$ cat src/rtl/sprite_renderer.sv
// Sprite renderer: snapshots two packed player words once per frame and
// composites background, player sprites and health bars into an RGB332
// pixel stream through a 3-stage pipeline (S1 lookup, S2 texel, S3 output).
module sprite_renderer #(
  parameter int unsigned SPRITE_W  = 32,
  parameter int unsigned SPRITE_H  = 32,
  parameter int unsigned H_ACTIVE  = 640,
  parameter logic [7:0]  BG_COLOR  = 8'h25,
  parameter logic [7:0]  BAR_COLOR = 8'h1C,
  parameter int unsigned BAR_Y0    = 8,
  parameter int unsigned BAR_Y1    = 15,
  parameter int unsigned BAR_X0    = 16
) (
  input  logic        clock,
  input  logic        reset,
  input  logic [63:0] sprites,
  input  logic        frame_start,
  input  logic [9:0]  hcount,
  input  logic [9:0]  vcount,
  input  logic        pixel_valid,
  output logic [15:0] rom_addr_p1,
  output logic [15:0] rom_addr_p2,
  input  logic [7:0]  rom_data_p1,
  input  logic [7:0]  rom_data_p2,
  output logic [7:0]  pixel_out,
  output logic        pixel_valid_out
);

  // Word layout: {posx[8:0], posy[8:0], health[5:0], left, animation[3:0], frame[1:0], rsvd}
  logic [31:0] shadow_p1, shadow_p2;

  logic        s1_valid, s1_hit1, s1_hit2, s1_bar;
  logic        s2_valid, s2_hit1, s2_hit2, s2_bar;
  logic [7:0]  s2_tex1, s2_tex2;

  logic [16:0] lk1, lk2;
  logic [10:0] hx;
  logic [6:0]  bw1, bw2;
  logic        on_bar_line, bar1, bar2, bar_hit;
  logic [7:0]  pixel_next;

  logic unused_rsvd;
  assign unused_rsvd = shadow_p1[0] ^ shadow_p2[0];

  // Returns {hit, animation, frame, row, col}; out-of-range coordinate bits are masked to zero.
  function automatic logic [16:0] sprite_lookup(input logic [31:0] word,
                                                input logic [9:0]  hc,
                                                input logic [9:0]  vc);
    logic [10:0] dx, dy;
    logic [4:0]  col, row;
    logic        hit;
    dx  = {1'b0, hc} - {2'b00, word[31:23]};
    dy  = {1'b0, vc} - {2'b00, word[22:14]};
    hit = !dx[10] && (dx < 11'(SPRITE_W)) && !dy[10] && (dy < 11'(SPRITE_H));
    col = word[7] ? dx[4:0] : 5'(SPRITE_W - 1) - dx[4:0];
    col = col & 5'(SPRITE_W - 1);
    row = dy[4:0] & 5'(SPRITE_H - 1);
    return {hit, word[6:3], word[2:1], row, col};
  endfunction

  // Negative health (bit 5 set) means a dead player with no bar.
  function automatic logic [6:0] bar_width(input logic [5:0] health);
    return health[5] ? 7'd0 : {health[4:0], 2'b00};
  endfunction

  // Frame snapshot: sprites is only looked at on frame_start so a frame never tears.
  always_ff @(posedge clock) begin
    if (reset) begin
      shadow_p1 <= '0;
      shadow_p2 <= '0;
    end else if (frame_start) begin
      shadow_p1 <= sprites[63:32];
      shadow_p2 <= sprites[31:0];
    end
  end

  // S1 combinational: sprite hit/address lookup and health bar coverage.
  // P2 bar test is written as hx + w > right_edge to avoid underflow.
  always_comb begin
    lk1         = sprite_lookup(shadow_p1, hcount, vcount);
    lk2         = sprite_lookup(shadow_p2, hcount, vcount);
    hx          = {1'b0, hcount};
    bw1         = bar_width(shadow_p1[13:8]);
    bw2         = bar_width(shadow_p2[13:8]);
    on_bar_line = (vcount >= 10'(BAR_Y0)) && (vcount <= 10'(BAR_Y1));
    bar1        = (hx >= 11'(BAR_X0)) && (hx < 11'(BAR_X0) + {4'b0000, bw1});
    bar2        = (hx <= 11'(H_ACTIVE - 1 - BAR_X0)) &&
                  (hx + {4'b0000, bw2} > 11'(H_ACTIVE - 1 - BAR_X0));
    bar_hit     = on_bar_line && (bar1 || bar2);
  end

  // S1 register: ROM addresses are driven every cycle regardless of hit.
  always_ff @(posedge clock) begin
    if (reset) begin
      s1_valid    <= 1'b0;
      s1_hit1     <= 1'b0;
      s1_hit2     <= 1'b0;
      s1_bar      <= 1'b0;
      rom_addr_p1 <= '0;
      rom_addr_p2 <= '0;
    end else begin
      s1_valid    <= pixel_valid;
      s1_hit1     <= pixel_valid & lk1[16];
      s1_hit2     <= pixel_valid & lk2[16];
      s1_bar      <= pixel_valid & bar_hit;
      rom_addr_p1 <= lk1[15:0];
      rom_addr_p2 <= lk2[15:0];
    end
  end

  // S2 register: capture ROM texels alongside their hit flags.
  always_ff @(posedge clock) begin
    if (reset) begin
      s2_valid <= 1'b0;
      s2_hit1  <= 1'b0;
      s2_hit2  <= 1'b0;
      s2_bar   <= 1'b0;
      s2_tex1  <= '0;
      s2_tex2  <= '0;
    end else begin
      s2_valid <= s1_valid;
      s2_hit1  <= s1_hit1;
      s2_hit2  <= s1_hit2;
      s2_bar   <= s1_bar;
      s2_tex1  <= rom_data_p1;
      s2_tex2  <= rom_data_p2;
    end
  end

  // S3 combinational: layer priority blanking > bars > p1 > p2 > background.
  always_comb begin
    pixel_next = BG_COLOR;
    if (!s2_valid)                     pixel_next = 8'h00;
    else if (s2_bar)                   pixel_next = BAR_COLOR;
    else if (s2_hit1 && s2_tex1 != '0) pixel_next = s2_tex1;
    else if (s2_hit2 && s2_tex2 != '0) pixel_next = s2_tex2;
  end

  // S3 output register.
  always_ff @(posedge clock) begin
    if (reset) begin
      pixel_out       <= '0;
      pixel_valid_out <= 1'b0;
    end else begin
      pixel_out       <= pixel_next;
      pixel_valid_out <= s2_valid;
    end
  end

endmodule

$ cat config.mk
export PLATFORM = ihp-sg13g2
export DESIGN_NAME = sprite_renderer
export DESIGN_NICKNAME = d
export VERILOG_FILES = /design/src/rtl/sprite_renderer.sv
export SDC_FILE = /design/constraint.sdc
export NUM_CORES = 1
export LEC_CHECK = 0
export BUFFER_PORTS_ARGS = -buffer_cell sg13g2_buf_2
export CAP_MARGIN = 20
export CORE_MARGIN = 22
export CORE_UTILIZATION = 60
export DETAILED_ROUTE_END_ITERATION = 8
export PLACE_DENSITY = 0.87
export SYNTH_ARGS = -nofsm -noshare
export SYNTH_HDL_FRONTEND = slang
export SYNTH_SLANG_ARGS = --single-unit
$ cat constraint.sdc
create_clock -name clock -period 2.7 [get_ports clock]
set_input_delay 0.675 -clock clock [delete_from_list [all_inputs] [get_ports clock]]
set_output_delay 0.675 -clock clock [all_outputs]
set_load 0.01 [all_outputs]
* Yosys cells after proc, flatten, opt, wreduce, memory -nomap -nowiden *
Cells that the tools add are included.

cells by class
  $lt $le $gt $ge = 10
  bitwise operators = 4
  $mul = 0
  eq/ne operators = 0
  shift operators = 0
  reductions and logical operators = 21
  $add $sub $neg = 8
  mux-type cells = 7
  div/mod/pow operators = 0

operators with widths
  cell                    count
  $lt A11 B6 Y1 const B   4
  $sub A10 B9 Y11         4
  $mux W8                 2
  $reduce_bool A8 Y1      2
  $mux W5                 3
  $mux W7                 2
  $logic_and A1 B1 Y1     12
  $add A10 B7 Y11         1
  $gt A11 B10 Y1 const B  1
  $ge A10 B4 Y1 const B   1
  $ge A10 B5 Y1 const B   1
  $le A10 B10 Y1 const B  1
  $le A10 B4 Y1 const B   1
  $lt A10 B8 Y1           1
  $sub A5 B5 Y5 const A   2
  $add A5 B7 Y8 const A   1
  $logic_not A1 Y1        4
  $and A1 B1 Y1           3
  $reduce_or A3 Y1        1
  $reduce_or A2 Y1        1
  $logic_or A1 B1 Y1      1
  $not A1 Y1              1

storage, ports and cells
  word-level logic and storage cells = 67
  ROM bits = 0
  output and inout bits = 41
  bits of input ports = 104
  memories = 0
  register bits after elaboration = 129
  memory bits (writable) = 0
  bits in latches = 0

* Logic depth before layout (Yosys ltp) *
Gate-level depths: netlist of the first run.

  depth after elaboration = 7
  depth in mapped cells = 10
  mapped depth without buffers = 9

* Worst setup path before layout of the first run *
Ideal clock, no wire load.

  kind = input to register
  from = input port hcount[1]
  to = register s1_hit1
  library setup time = 0.135 ns
  buffers on the path = 1
  path slack = 0.744 ns
  arrival time = 1.821 ns
  data required time = 2.565 ns
  cell stages on the path = 10
  cells stage by stage = buf_8 -> nand2b_2 -> a221oi_1 -> o21ai_1 -> a221oi_1 -> o21ai_1 -> nand2_1 -> a21o_1 -> nand4_1 -> nor4_2

between the ends
  word-level cells in the longest chain between the ends = 6
  elaborated cells between the ends (all ways) = 7
  those cells by class = 1 x add/sub; 1 x order compare; 1 x bitwise; 4 x reduce/logical

RTL lines
  element                                            line  source
  start: declaration                                 18    input logic [9:0] hcount,
  $sub A10 B9 Y11 *                                  52    dx = {1'b0, hc} - {2'b00, word[31:23]};
  $lt A11 B6 Y1 or $logic_not A1 Y1 (tied branches)  54    hit = !dx[10] && (dx < 11'(SPRITE_W)) && !dy[10] && (dy < 11'(SPRITE_H));
  $logic_and A1 B1 Y1 * (3 in a row)                 54
  $and A1 B1 Y1 *                                    103   s1_hit1 <= pixel_valid & lk1[16];
  end signal: assignment                             103
  end: declaration                                   32    logic s1_valid, s1_hit1, s1_hit2, s1_bar;

Every way passes the cells marked *; elsewhere a longest branch is shown, timed or not.
A chain may end at the register's enable or synchronous reset.

* Worst setup path in the final report of the first run *
  from = input port hcount[1]
  to = register s1_hit2

between the ends
  word-level cells in the longest chain between the ends = 6
  elaborated cells between the ends (all ways) = 7
  those cells by class = 1 x add/sub; 1 x order compare; 1 x bitwise; 4 x reduce/logical

RTL lines
  element                                            line  source
  $sub A10 B9 Y11 *                                  52
  $lt A11 B6 Y1 or $logic_not A1 Y1 (tied branches)  54
  $logic_and A1 B1 Y1 * (3 in a row)                 54
  $and A1 B1 Y1 *                                    104   s1_hit2 <= pixel_valid & lk2[16];
  end signal: assignment                             104
  end: declaration                                   32

Marked as above.

==> results.json, run 1 <==
{
  "status": "finished, violations left",
  "failed_checks": "fanout limit",
  "crit_type": "primary input to flip-flop",
  "syn_area_sq_mm": 0.01244,
  "cp-start-kind": "primary input",
  "dr.pass1.iters": 4,
  "drv_fanout": 1,
  "setup_viol": 0,
  "cp_slowest_stage_delay_ns": 0.26,
  "grt.total_usage": 0.09656,
  "vias_per_cell": 5.417,
  "grt_pass1_wl_um": 39850,
  "crit_fanout": 6,
  "ys_seq_elements": 127,
  "clk_pin_slew_ns": 0.02,
  "overflow": 0,
  "nWellTaps": 0,
  "ys.flop_type": "dfrbpq_1",
  "grt_pass1_vias": 6095,
  "p_leak_nw": 364.2,
  "dp_hpwl_um": 19360,
  "tightest_slew_ns": 0.2701,
  "die_area_sq_mm": 0.03535,
  "grt_max_degree": 17,
  "fin_crit_ns": 1.974,
  "antenna_found_initial": 0,
  "ir_worst_vdd_mv": 4.235,
  "rsz0062_at_grt": "false",
  "num_vias": 5969,
  "area_growth_pct": 29.04,
  "crit_path_cell_trace": "buf_2 > nand2b_1 > a221oi_1 > nor3_1 > nor4_1 > a221oi_1 > nor2b_1 > o21ai_1 > a21o_1 > a221oi_1",
  "gp_congestion": 0.5352,
  "timing.fmax_ghz": 0.5067,
  "drt_wl_total_um": 25440,
  "yosys_warnings": 1,
  "hold_viol": 0,
  "clock_skew_ns": 0.01146,
  "endpoint_kind": "flip-flop",
  "cp_top_family": "compound AO/OA/AOI/OAI gates",
  "cts_buffers": 49,
  "fin_crit_sh": 0.7310,
  "cts_sinks": 127,
  "cap_viol_max_count": 0,
  "ios": 145,
  "hp-class": "flip-flop to flip-flop",
  "cts_buffer_depth": 3,
  "synth_cell_types": 38,
  "die_w_um": 188.0,
  "wl_per_cell_um": 23.08,
  "diodes": 0,
  "slew_headroom": 0.8923,
  "tritoncts": "done",
  "power.density_mw_per_mm2": 348.0,
  "crit_required_ns": 2.89,
  "cp_data_arrival_time_ns": 2.16,
  "core_sq_mm": 0.02007,
  "rows": 37,
  "synth.avg_cell_area_sq_um": 15.85,
  "critPathBufInv": 1,
  "clock-root-buffer": "buf_8",
  "drv_slew": 0,
  "fin_tns_setup_ns": 0,
  "syn_inst": 785,
  "p_total_mw": 5.589,
  "io_buffers": 142,
  "ctsHoldBuffers": 0,
  "nNetsFinal": 1207,
  "cts_max_level": 5,
  "die_y_um": 188.0,
  "drt-initial-drc-count": 353,
  "start_util": 0.6200,
  "final_common_cell": "buf_2",
  "layout-drive-gt1-share": 0.1833,
  "clkLatencyLatePin_ns": 0.36,
  "ant_nets": 0,
  "post_cts_resized": 0,
  "final_cell_mix": "buf_2, dfrbpq_1, tiehi",
  "cp_common_cell": "a221oi_1",
  "cts_setup_buffers": 0,
  "slowest_stage": "nor4_1",
  "ys_seq_area_frac": 0.4999,
  "drc": 0
}
cells in the mapped netlist (4+ instances only):
master,count,share of area
nand2_1,95,0.055
nor3_1,8,0.0058
xor2_1,10,0.012
and2_1,6,0.0044
a21oi_1,94,0.069
nor2_1,46,0.027
inv_1,25,0.011
nand2b_1,95,0.069
nor4_1,12,0.010
xnor2_1,45,0.052
dfrbpq_1,127,0.50
a21o_1,11,0.011
a221oi_1,18,0.021
nor2b_1,59,0.043
nand3_1,11,0.0080
mux2_1,4,0.0058
o21ai_1,36,0.026
nand4_1,4,0.0035
buf_1,42,0.024
a22oi_1,5,0.0044
buf_8,5,0.0095
stage by stage:
step | instance area [sq um] | hold slack, ns | worst slack [ns] | std cells | util
after global routing | 16060 | 0.2241 | 0.6344 | 1102 | 0.8001
final | 16060 | 0.2500 | 0.7263 | 1102 | 0.8001
after global placement | 14550 | 0.2476 | 0.4839 | 1052 | 0.7248
after detailed placement | 14550 | 0.2489 | 0.4380 | 1052 | 0.7248
after CTS | 16060 | 0.2473 | 0.8062 | 1102 | 0.8001
after floorplan | 13360 | 0.2464 | 0.7437 | 911 | -
flip-flops by register name, summed over array words and instances, names as in the netlist, 8 cells and up:
register / cells
rom_addr_p2: 16
rom_addr_p1: 16
shadow_p1: 31
shadow_p2: 31
s2_tex1: 8
pixel_out: 8
s2_tex2: 8
where the power goes:
group / total, mW / internal [mW] / switching, mW
Clock: 2.45 / 1.75 / 0.699
Combinational: 0.429 / 0.203 / 0.226
Sequential: 2.71 / 2.67 / 0.0433
Total: 5.59 / 4.62 / 0.968
worst reg2reg max path, stage delays in order, from the launching register on:
cell and delay (ns):
dfrbpq_1 0.20, nor2b_1 0.12, a221oi_1 0.26, nor3_1 0.10, nor4_1 0.26, a221oi_1 0.09
nor2b_1 0.18, o21ai_1 0.10, a21o_1 0.12, a221oi_1 0.20
metal layers:
layer / up-vias / global-route usage / wire, um
Metal2: 2627 / 0.2450 / 13640
Metal3: 125 / 0.1481 / 10880
Metal5: - / 0.0007830 / 60
Metal1: 3214 / - / -
Metal4: 3 / 0.003766 / 858
final cells by class:
type,count,area [sq um]
sequential,127,6222
multi-input combinational,581,5619
fill,826,4013
timing repair buffer,190,1637
clock buffer,49,1504
tie,127,921.7
inverter,27,150.6
clock inverter,1,5.443
path summary, 6_finish.rpt:
| kind | depth (start not counted) | from | slack (ns) | to |
|---|---|---|---|---|
| max | 10 | hcount[1] | 0.73 | s1_hit2$_SDFF_PP0_ |
| min | 1 | s1_bar$_SDFF_PP0_ | 0.25 | s2_bar$_SDFF_PP0_ |
| max reg2reg | 9 | shadow_p2[23]$_SDFFE_PP0P_ | 0.90 | s1_hit2$_SDFF_PP0_ |
| min reg2reg | 1 | s1_bar$_SDFF_PP0_ | 0.25 | s2_bar$_SDFF_PP0_ |
kinds of logic (layout without fill, tap and decap cells):
logic type             after synthesis  after routing  share of synthesized area
AO/OA/AOI/OAI                      165            165                     0.1325
other                                1            127                  0.0005832
flip-flops                         127            127                     0.4999
buffers and inverters               76            267                    0.04797
AND/OR/NAND/NOR                    357            357                     0.2490
XOR/XNOR                            55             55                    0.06415
multiplexers                         4              4                   0.005832
Note: power is estimated with default switching activity, not from simulation.
==> run 2, diff against run 1 <==
--- a/config.mk
+++ b/config.mk
@@ -8,9 +8,9 @@
 export BUFFER_PORTS_ARGS = -buffer_cell sg13g2_buf_2
 export CAP_MARGIN = 20
 export CORE_MARGIN = 22
-export CORE_UTILIZATION = 60
+export CORE_UTILIZATION = 51
 export DETAILED_ROUTE_END_ITERATION = 8
-export PLACE_DENSITY = 0.87
+export PLACE_DENSITY = 0.79
 export SYNTH_ARGS = -nofsm -noshare
 export SYNTH_HDL_FRONTEND = slang
 export SYNTH_SLANG_ARGS = --single-unit
==> constraint.sdc (replaced) <==
create_clock -name clock -period 1.7 [get_ports clock]
set_input_delay 0.425 -clock clock [delete_from_list [all_inputs] [get_ports clock]]
set_output_delay 0.425 -clock clock [all_outputs]
set_load 0.01 [all_outputs]
==> run 2 against run 1 <==
Against the previous run:
- critical path depth unchanged
- worst setup slack worse by 0.65 ns
- clock skew decreased by 0.0078 ns
- sequential power is 59% higher
- die area up 13%
- core utilization is 12 points lower
- the flow still finishes with violations (fanout limit)
- via count is 0.12% lower
- worst hold slack lost 0.039 ns
==> results.json, run 2 (synthesis results as in run 1) <==
{
  "drt_wl_total_um": 24750,
  "drc": 0,
  "grt.total_usage": 0.08356,
  "multi_input_area_sq_mm": 0.005630,
  "ir_worst_vdd_mv": 7.990,
  "die_area_sq_mm": 0.04008,
  "cts_sinks": 127,
  "start_util": 0.5147,
  "nNetsFinal": 1260,
  "die_y_um": 200.2,
  "power_switching_mw": 1.506,
  "internal_power_mw": 7.365,
  "p_leak_nw": 581.7,
  "fin_crit_sh": 0.9569,
  "cp-start-kind": "flip-flop",
  "reg2reg_depth": 10,
  "grt_max_degree": 17,
  "dr.pass1.iters": 4,
  "clock_skew_ns": 0.003661,
  "grt_pass1_vias": 6043,
  "status": "finished, violations left",
  "num_vias": 5962,
  "ant_nets": 0,
  "cts_max_level": 5,
  "antenna_found_initial": 0,
  "fill_cells": 1202,
  "cap_viol_max_count": 0,
  "p_clk_frac": 0.436,
  "hp-class": "primary input to flip-flop",
  "power_frac_seq": 0.485,
  "rows": 41,
  "grtUsagemetal3": 0.1349,
  "cts_buffer_depth": 3,
  "io_buffers": 142,
  "crit_path_start": "shadow_p2[24]$_SDFFE_PP0P_",
  "placed_area_sq_mm": 0.01494,
  "dp_hpwl_um": 19720,
  "gp_congestion": 0.5279,
  "nWellTaps": 0,
  "fin_tns_setup_ns": 0,
  "drt-initial-drc-count": 253,
  "core_sq_mm": 0.02418,
  "dr_wl_metal4_um": 517,
  "rsz0062_at_grt": "true",
  "cts_buffers": 49,
  "fin_crit_ns": 1.627,
  "drv_fanout": 1,
  "vias_per_cell": 5.162,
  "p_total_mw": 8.872,
  "endpoint_kind": "flip-flop",
  "tightest_slew_ns": 0.2480,
  "grt_pass1_wl_um": 38090,
  "worstReg2RegStart": "shadow_p2[24]$_SDFFE_PP0P_",
  "clkLatencyLatePin_ns": 0.36,
  "hold_viol": 0,
  "power.density_mw_per_mm2": 537.8,
  "tritoncts": "done",
  "layout-drive-gt1-share": 0.1853,
  "cp_data_arrival_time_ns": 1.85,
  "wl_per_cell_um": 21.43,
  "ctsHoldBuffers": 0,
  "busiest_layer": "Metal2",
  "worst_r2r_endpoint": "s1_hit2$_SDFF_PP0_",
  "final_cell_mix": "buf_2, dfrbpq_1, tiehi",
  "reg_top3": "shadow_p1 x31, shadow_p2 x31",
  "crit_required_ns": 1.93,
  "failed_checks": "fanout limit",
  "die_w_um": 200.2,
  "overflow": 0,
  "crit_type": "flip-flop to flip-flop",
  "seq_area_sq_mm": 0.006222,
  "clk_pin_slew_ns": 0.02,
  "slew_headroom": 0.9011,
  "crit_fanout": 4,
  "p_sw_frac": 0.1698,
  "clock-root-buffer": "buf_8",
  "timing.fmax_ghz": 0.6148,
  "regToRegSetupSlack_ns": 0.07,
  "final_common_cell": "buf_2",
  "setup_viol": 0,
  "fin_area_sq_mm": 0.01649,
  "pwr-share-comb": 0.080,
  "diodes": 0,
  "wl_metal3_um": 10990,
  "ios": 145,
  "globalRoutemetal4Util": 0.0005650,
  "use_metal2": 0.2070,
  "drv_slew": 0,
  "area_growth_pct": 32.54,
  "critPathCapture": "s1_hit2$_SDFF_PP0_",
  "metal2_length_um": 13160
}
==> run 2: power groups by stage <==
stage / Sequential [mW] / Combinational, mW / Clock (mW)
after floorplan: 4.32 / 0.454 / 0
after global placement: 4.32 / 0.682 / 0
after detailed placement: 4.33 / 0.696 / 0
after CTS: 4.30 / 0.700 / 3.91
after global routing: 4.31 / 0.785 / 4.05
final: 4.30 / 0.707 / 3.87
==> run 2: how the worst min path moves through the flow <==
stage                             to  slack (ns)  cells after the start           startpoint
2_1_floorplan      s2_bar$_SDFF_PP0_        0.25                      1    s1_bar$_SDFF_PP0_
3_3_place_gp     s2_valid$_SDFF_PP0_        0.25                      1  s1_valid$_SDFF_PP0_
3_5_place_dp     s2_valid$_SDFF_PP0_        0.25                      1  s1_valid$_SDFF_PP0_
4_1_cts        s2_tex1[0]$_SDFF_PP0_        0.18                      2       rom_data_p1[0]
5_1_grt        s2_tex1[3]$_SDFF_PP0_        0.17                      2       rom_data_p1[3]
6_report       s2_tex1[0]$_SDFF_PP0_        0.21                      2       rom_data_p1[0]
==> run 2: metrics by stage <==
stage	hold slack (ns)	setup slack (ns)	util	instances
floorplan	0.2464	-0.005171	-	911
global placement	0.2501	-0.1511	0.6181	1101
detailed placement	0.2491	-0.2233	0.6181	1101
finish	0.2106	0.07335	0.6823	1155
global route	0.1676	-0.03181	0.6823	1155
CTS	0.1805	0.03178	0.6805	1151
==> run 2: cell type report <==
cell class | count | share of cell area
clock inverter | 1 | 0.0003300
inverter | 27 | 0.009130
timing repair buffer | 243 | 0.1250
multi-input combinational | 581 | 0.3413
sequential | 127 | 0.3772
clock buffer | 49 | 0.09119
tie | 127 | 0.05588
==> run 2: what timing repair did <==
| item | CTS | global route |
|---|---|---|
| setup buffers | 0 | 4 |
| gates resized for setup | 0 | 1 |
| endpoints found under the setup margin | 0 | 2 |
==> run 2: critical path: stages, from the launching register on <==
cell and delay [ns]:
dfrbpq_1 0.20, nand2b_1 0.12, a221oi_1 0.17, buf_2 0.14, nor4_1 0.05, nor4_1 0.24, a221oi_1 0.09, nor2b_1 0.16
nand2_1 0.08, a21o_1 0.12, a221oi_1 0.13
==> run 2: layer usage <==
layer | share of wire | up-vias
Metal2 | 0.53 | 2537
Metal5 | 0.0036 | -
Metal1 | - | 3319
Metal3 | 0.44 | 102
Metal4 | 0.021 | 4
==> run 3, diff against run 2 <==
--- a/config.mk
+++ b/config.mk
@@ -11,6 +11,7 @@
 export CORE_UTILIZATION = 51
 export DETAILED_ROUTE_END_ITERATION = 8
 export PLACE_DENSITY = 0.79
+export REMOVE_ABC_BUFFERS = 1
 export SYNTH_ARGS = -nofsm -noshare
 export SYNTH_HDL_FRONTEND = slang
 export SYNTH_SLANG_ARGS = --single-unit
==> run 3 against run 2 <==
Against the previous run:
- the flow still finishes with violations (fanout limit)
- worst hold slack better by 0.0013 ns
- die area stayed put
- sequential power about the same
- non-clock buffer count rose by 11
- critical path type unchanged
- largest power group unchanged
==> results.json, run 3 (synthesis results as in run 1) <==
{
  "reg_top3": "shadow_p1 x31, shadow_p2 x31",
  "diodes": 0,
  "drc": 0,
  "cap_viol_max_count": 0,
  "power_frac_seq": 0.483,
  "cts_buffers": 49,
  "dr.pass1.iters": 4,
  "slew_headroom": 0.8906,
  "crit_path_cell_trace": "nand2b_2 > a221oi_1 > buf_2 > o21ai_1 > a221oi_1 > o21ai_1 > buf_1 > nand2b_1 > nand3_1 > o21ai_1 > nor4_2",
  "nWellTaps": 0,
  "grt_pass1_wl_um": 38450,
  "power_switching_mw": 1.534,
  "timing.fmax_ghz": 0.6019,
  "tightest_slew_ns": 0.2744,
  "num_vias": 6003,
  "drt-initial-drc-count": 283,
  "final_common_cell": "buf_2",
  "fin_ws_ns": 0.03847,
  "cts_sinks": 127,
  "die_area_sq_mm": 0.04008,
  "ctsHoldBuffers": 0,
  "dp_hpwl_um": 19250,
  "crit_type": "flip-flop to flip-flop",
  "dpl_worst_slack_ns": -0.2011,
  "pwr-share-comb": 0.080,
  "drv_fanout": 1,
  "rows": 41,
  "drt_wl_total_um": 24980,
  "p_sw_frac": 0.1724,
  "clk_pin_slew_ns": 0.02,
  "power.density_mw_per_mm2": 538.0,
  "endpoint_kind": "flip-flop",
  "ant_nets": 0,
  "p_clk_frac": 0.437,
  "cp_data_arrival_time_ns": 1.89,
  "area_growth_pct": 32.95,
  "setup_viol": 0,
  "clkLatencyLatePin_ns": 0.36,
  "cts_buffer_depth": 3,
  "cp_common_cell": "o21ai_1",
  "core_sq_mm": 0.02418,
  "fin_crit_ns": 1.662,
  "cp-start-kind": "flip-flop",
  "crit_fanout": 3,
  "final_cell_mix": "buf_2, tiehi, dfrbpq_1",
  "p_leak_nw": 582.8,
  "slowest_stage": "a221oi_1",
  "clock-root-buffer": "buf_8",
  "antenna_found_initial": 0,
  "vias_per_cell": 5.148,
  "final_cells": 1166,
  "grt.total_usage": 0.08363,
  "dp.cells": 1110,
  "fin_crit_sh": 0.9774,
  "cp_slowest_stage_delay_ns": 0.29,
  "grt_max_degree": 17,
  "gp_congestion": 0.5216,
  "crit_required_ns": 1.92,
  "status": "finished, violations left",
  "hp-class": "primary input to flip-flop",
  "nNetsFinal": 1271,
  "internal_power_mw": 7.367,
  "drv_slew": 0,
  "wl_per_cell_um": 21.42,
  "hold_viol": 0,
  "tritoncts": "done",
  "fin_tns_setup_ns": 0,
  "ios": 145,
  "rsz0062_at_grt": "true",
  "ir_worst_vdd_mv": 8.861,
  "p_total_mw": 8.901,
  "grt_pass1_vias": 6071,
  "die_y_um": 200.2,
  "io_buffers": 142,
  "failed_checks": "fanout limit",
  "layout-drive-gt1-share": 0.1818,
  "start_util": 0.5147,
  "die_w_um": 200.2,
  "clock_skew_ns": 0.006641,
  "cts_max_level": 5,
  "overflow": 0
}
==> run 3: repair_timing <==
item | 4_1_cts | 5_1_grt
setup buffers | 0 | 6
gates resized for setup | 0 | 4
setup endpoints to repair | 0 | 2
==> run 3: power groups by stage <==
stage | logic (mW) | registers [mW] | clock network [mW]
3_5_place_dp | 0.697 | 4.33 | 0
5_1_grt | 0.795 | 4.31 | 4.07
6_report | 0.714 | 4.30 | 3.89
4_1_cts | 0.704 | 4.30 | 3.93
3_3_place_gp | 0.682 | 4.32 | 0
2_1_floorplan | 0.374 | 4.32 | 0
==> run 3: path summary, 6_finish.rpt <==
| kind | startpoint | to | depth (start not counted) | slack (ns) |
|---|---|---|---|---|
| max | shadow_p1[24]$_SDFFE_PP0P_ | s1_hit1$_SDFF_PP0_ | 11 | 0.04 |
| min | rom_data_p2[4] | s2_tex2[4]$_SDFF_PP0_ | 2 | 0.21 |
| max reg2reg | shadow_p1[24]$_SDFFE_PP0P_ | s1_hit1$_SDFF_PP0_ | 11 | 0.04 |
| min reg2reg | s1_valid$_SDFF_PP0_ | s2_valid$_SDFF_PP0_ | 1 | 0.26 |
==> run 3: metrics by stage <==
step	utilization	area, sq um	hold WS [ns]
floorplan	-	12910	0.2432
global placement	0.6196	14980	0.2480
detailed placement	0.6196	14980	0.2505
CTS	0.6820	16490	0.1838
global route	0.6844	16550	0.1719
finish	0.6844	16550	0.2119
==> run 3: layout make-up <==
class | count | area, sq um
fill | 1192 | 7631
clock inverter | 1 | 5.443
multi-input combinational | 581 | 5626
timing repair buffer | 254 | 2112
inverter | 27 | 150.6
sequential | 127 | 6225
clock buffer | 49 | 1504
tie | 127 | 921.7
==> run 3: metal layers <==
metal / global-route usage / wire length (um) / up-vias
Metal1: - / - / 3358
Metal2: 0.2218 / 14440 / 2554
Metal3: 0.1242 / 10120 / 89
Metal4: 0 / 371 / 2
Metal5: 0 / 40 / -
==> run 3: critical path: cells and delay by family (launching register included) <==
family | cells | cell delay, ns
AOI/OAI and AO/OA | 5 | 0.73
DFF | 1 | 0.18
and+or+nand+nor | 4 | 0.39
buffers and inverters | 2 | 0.22
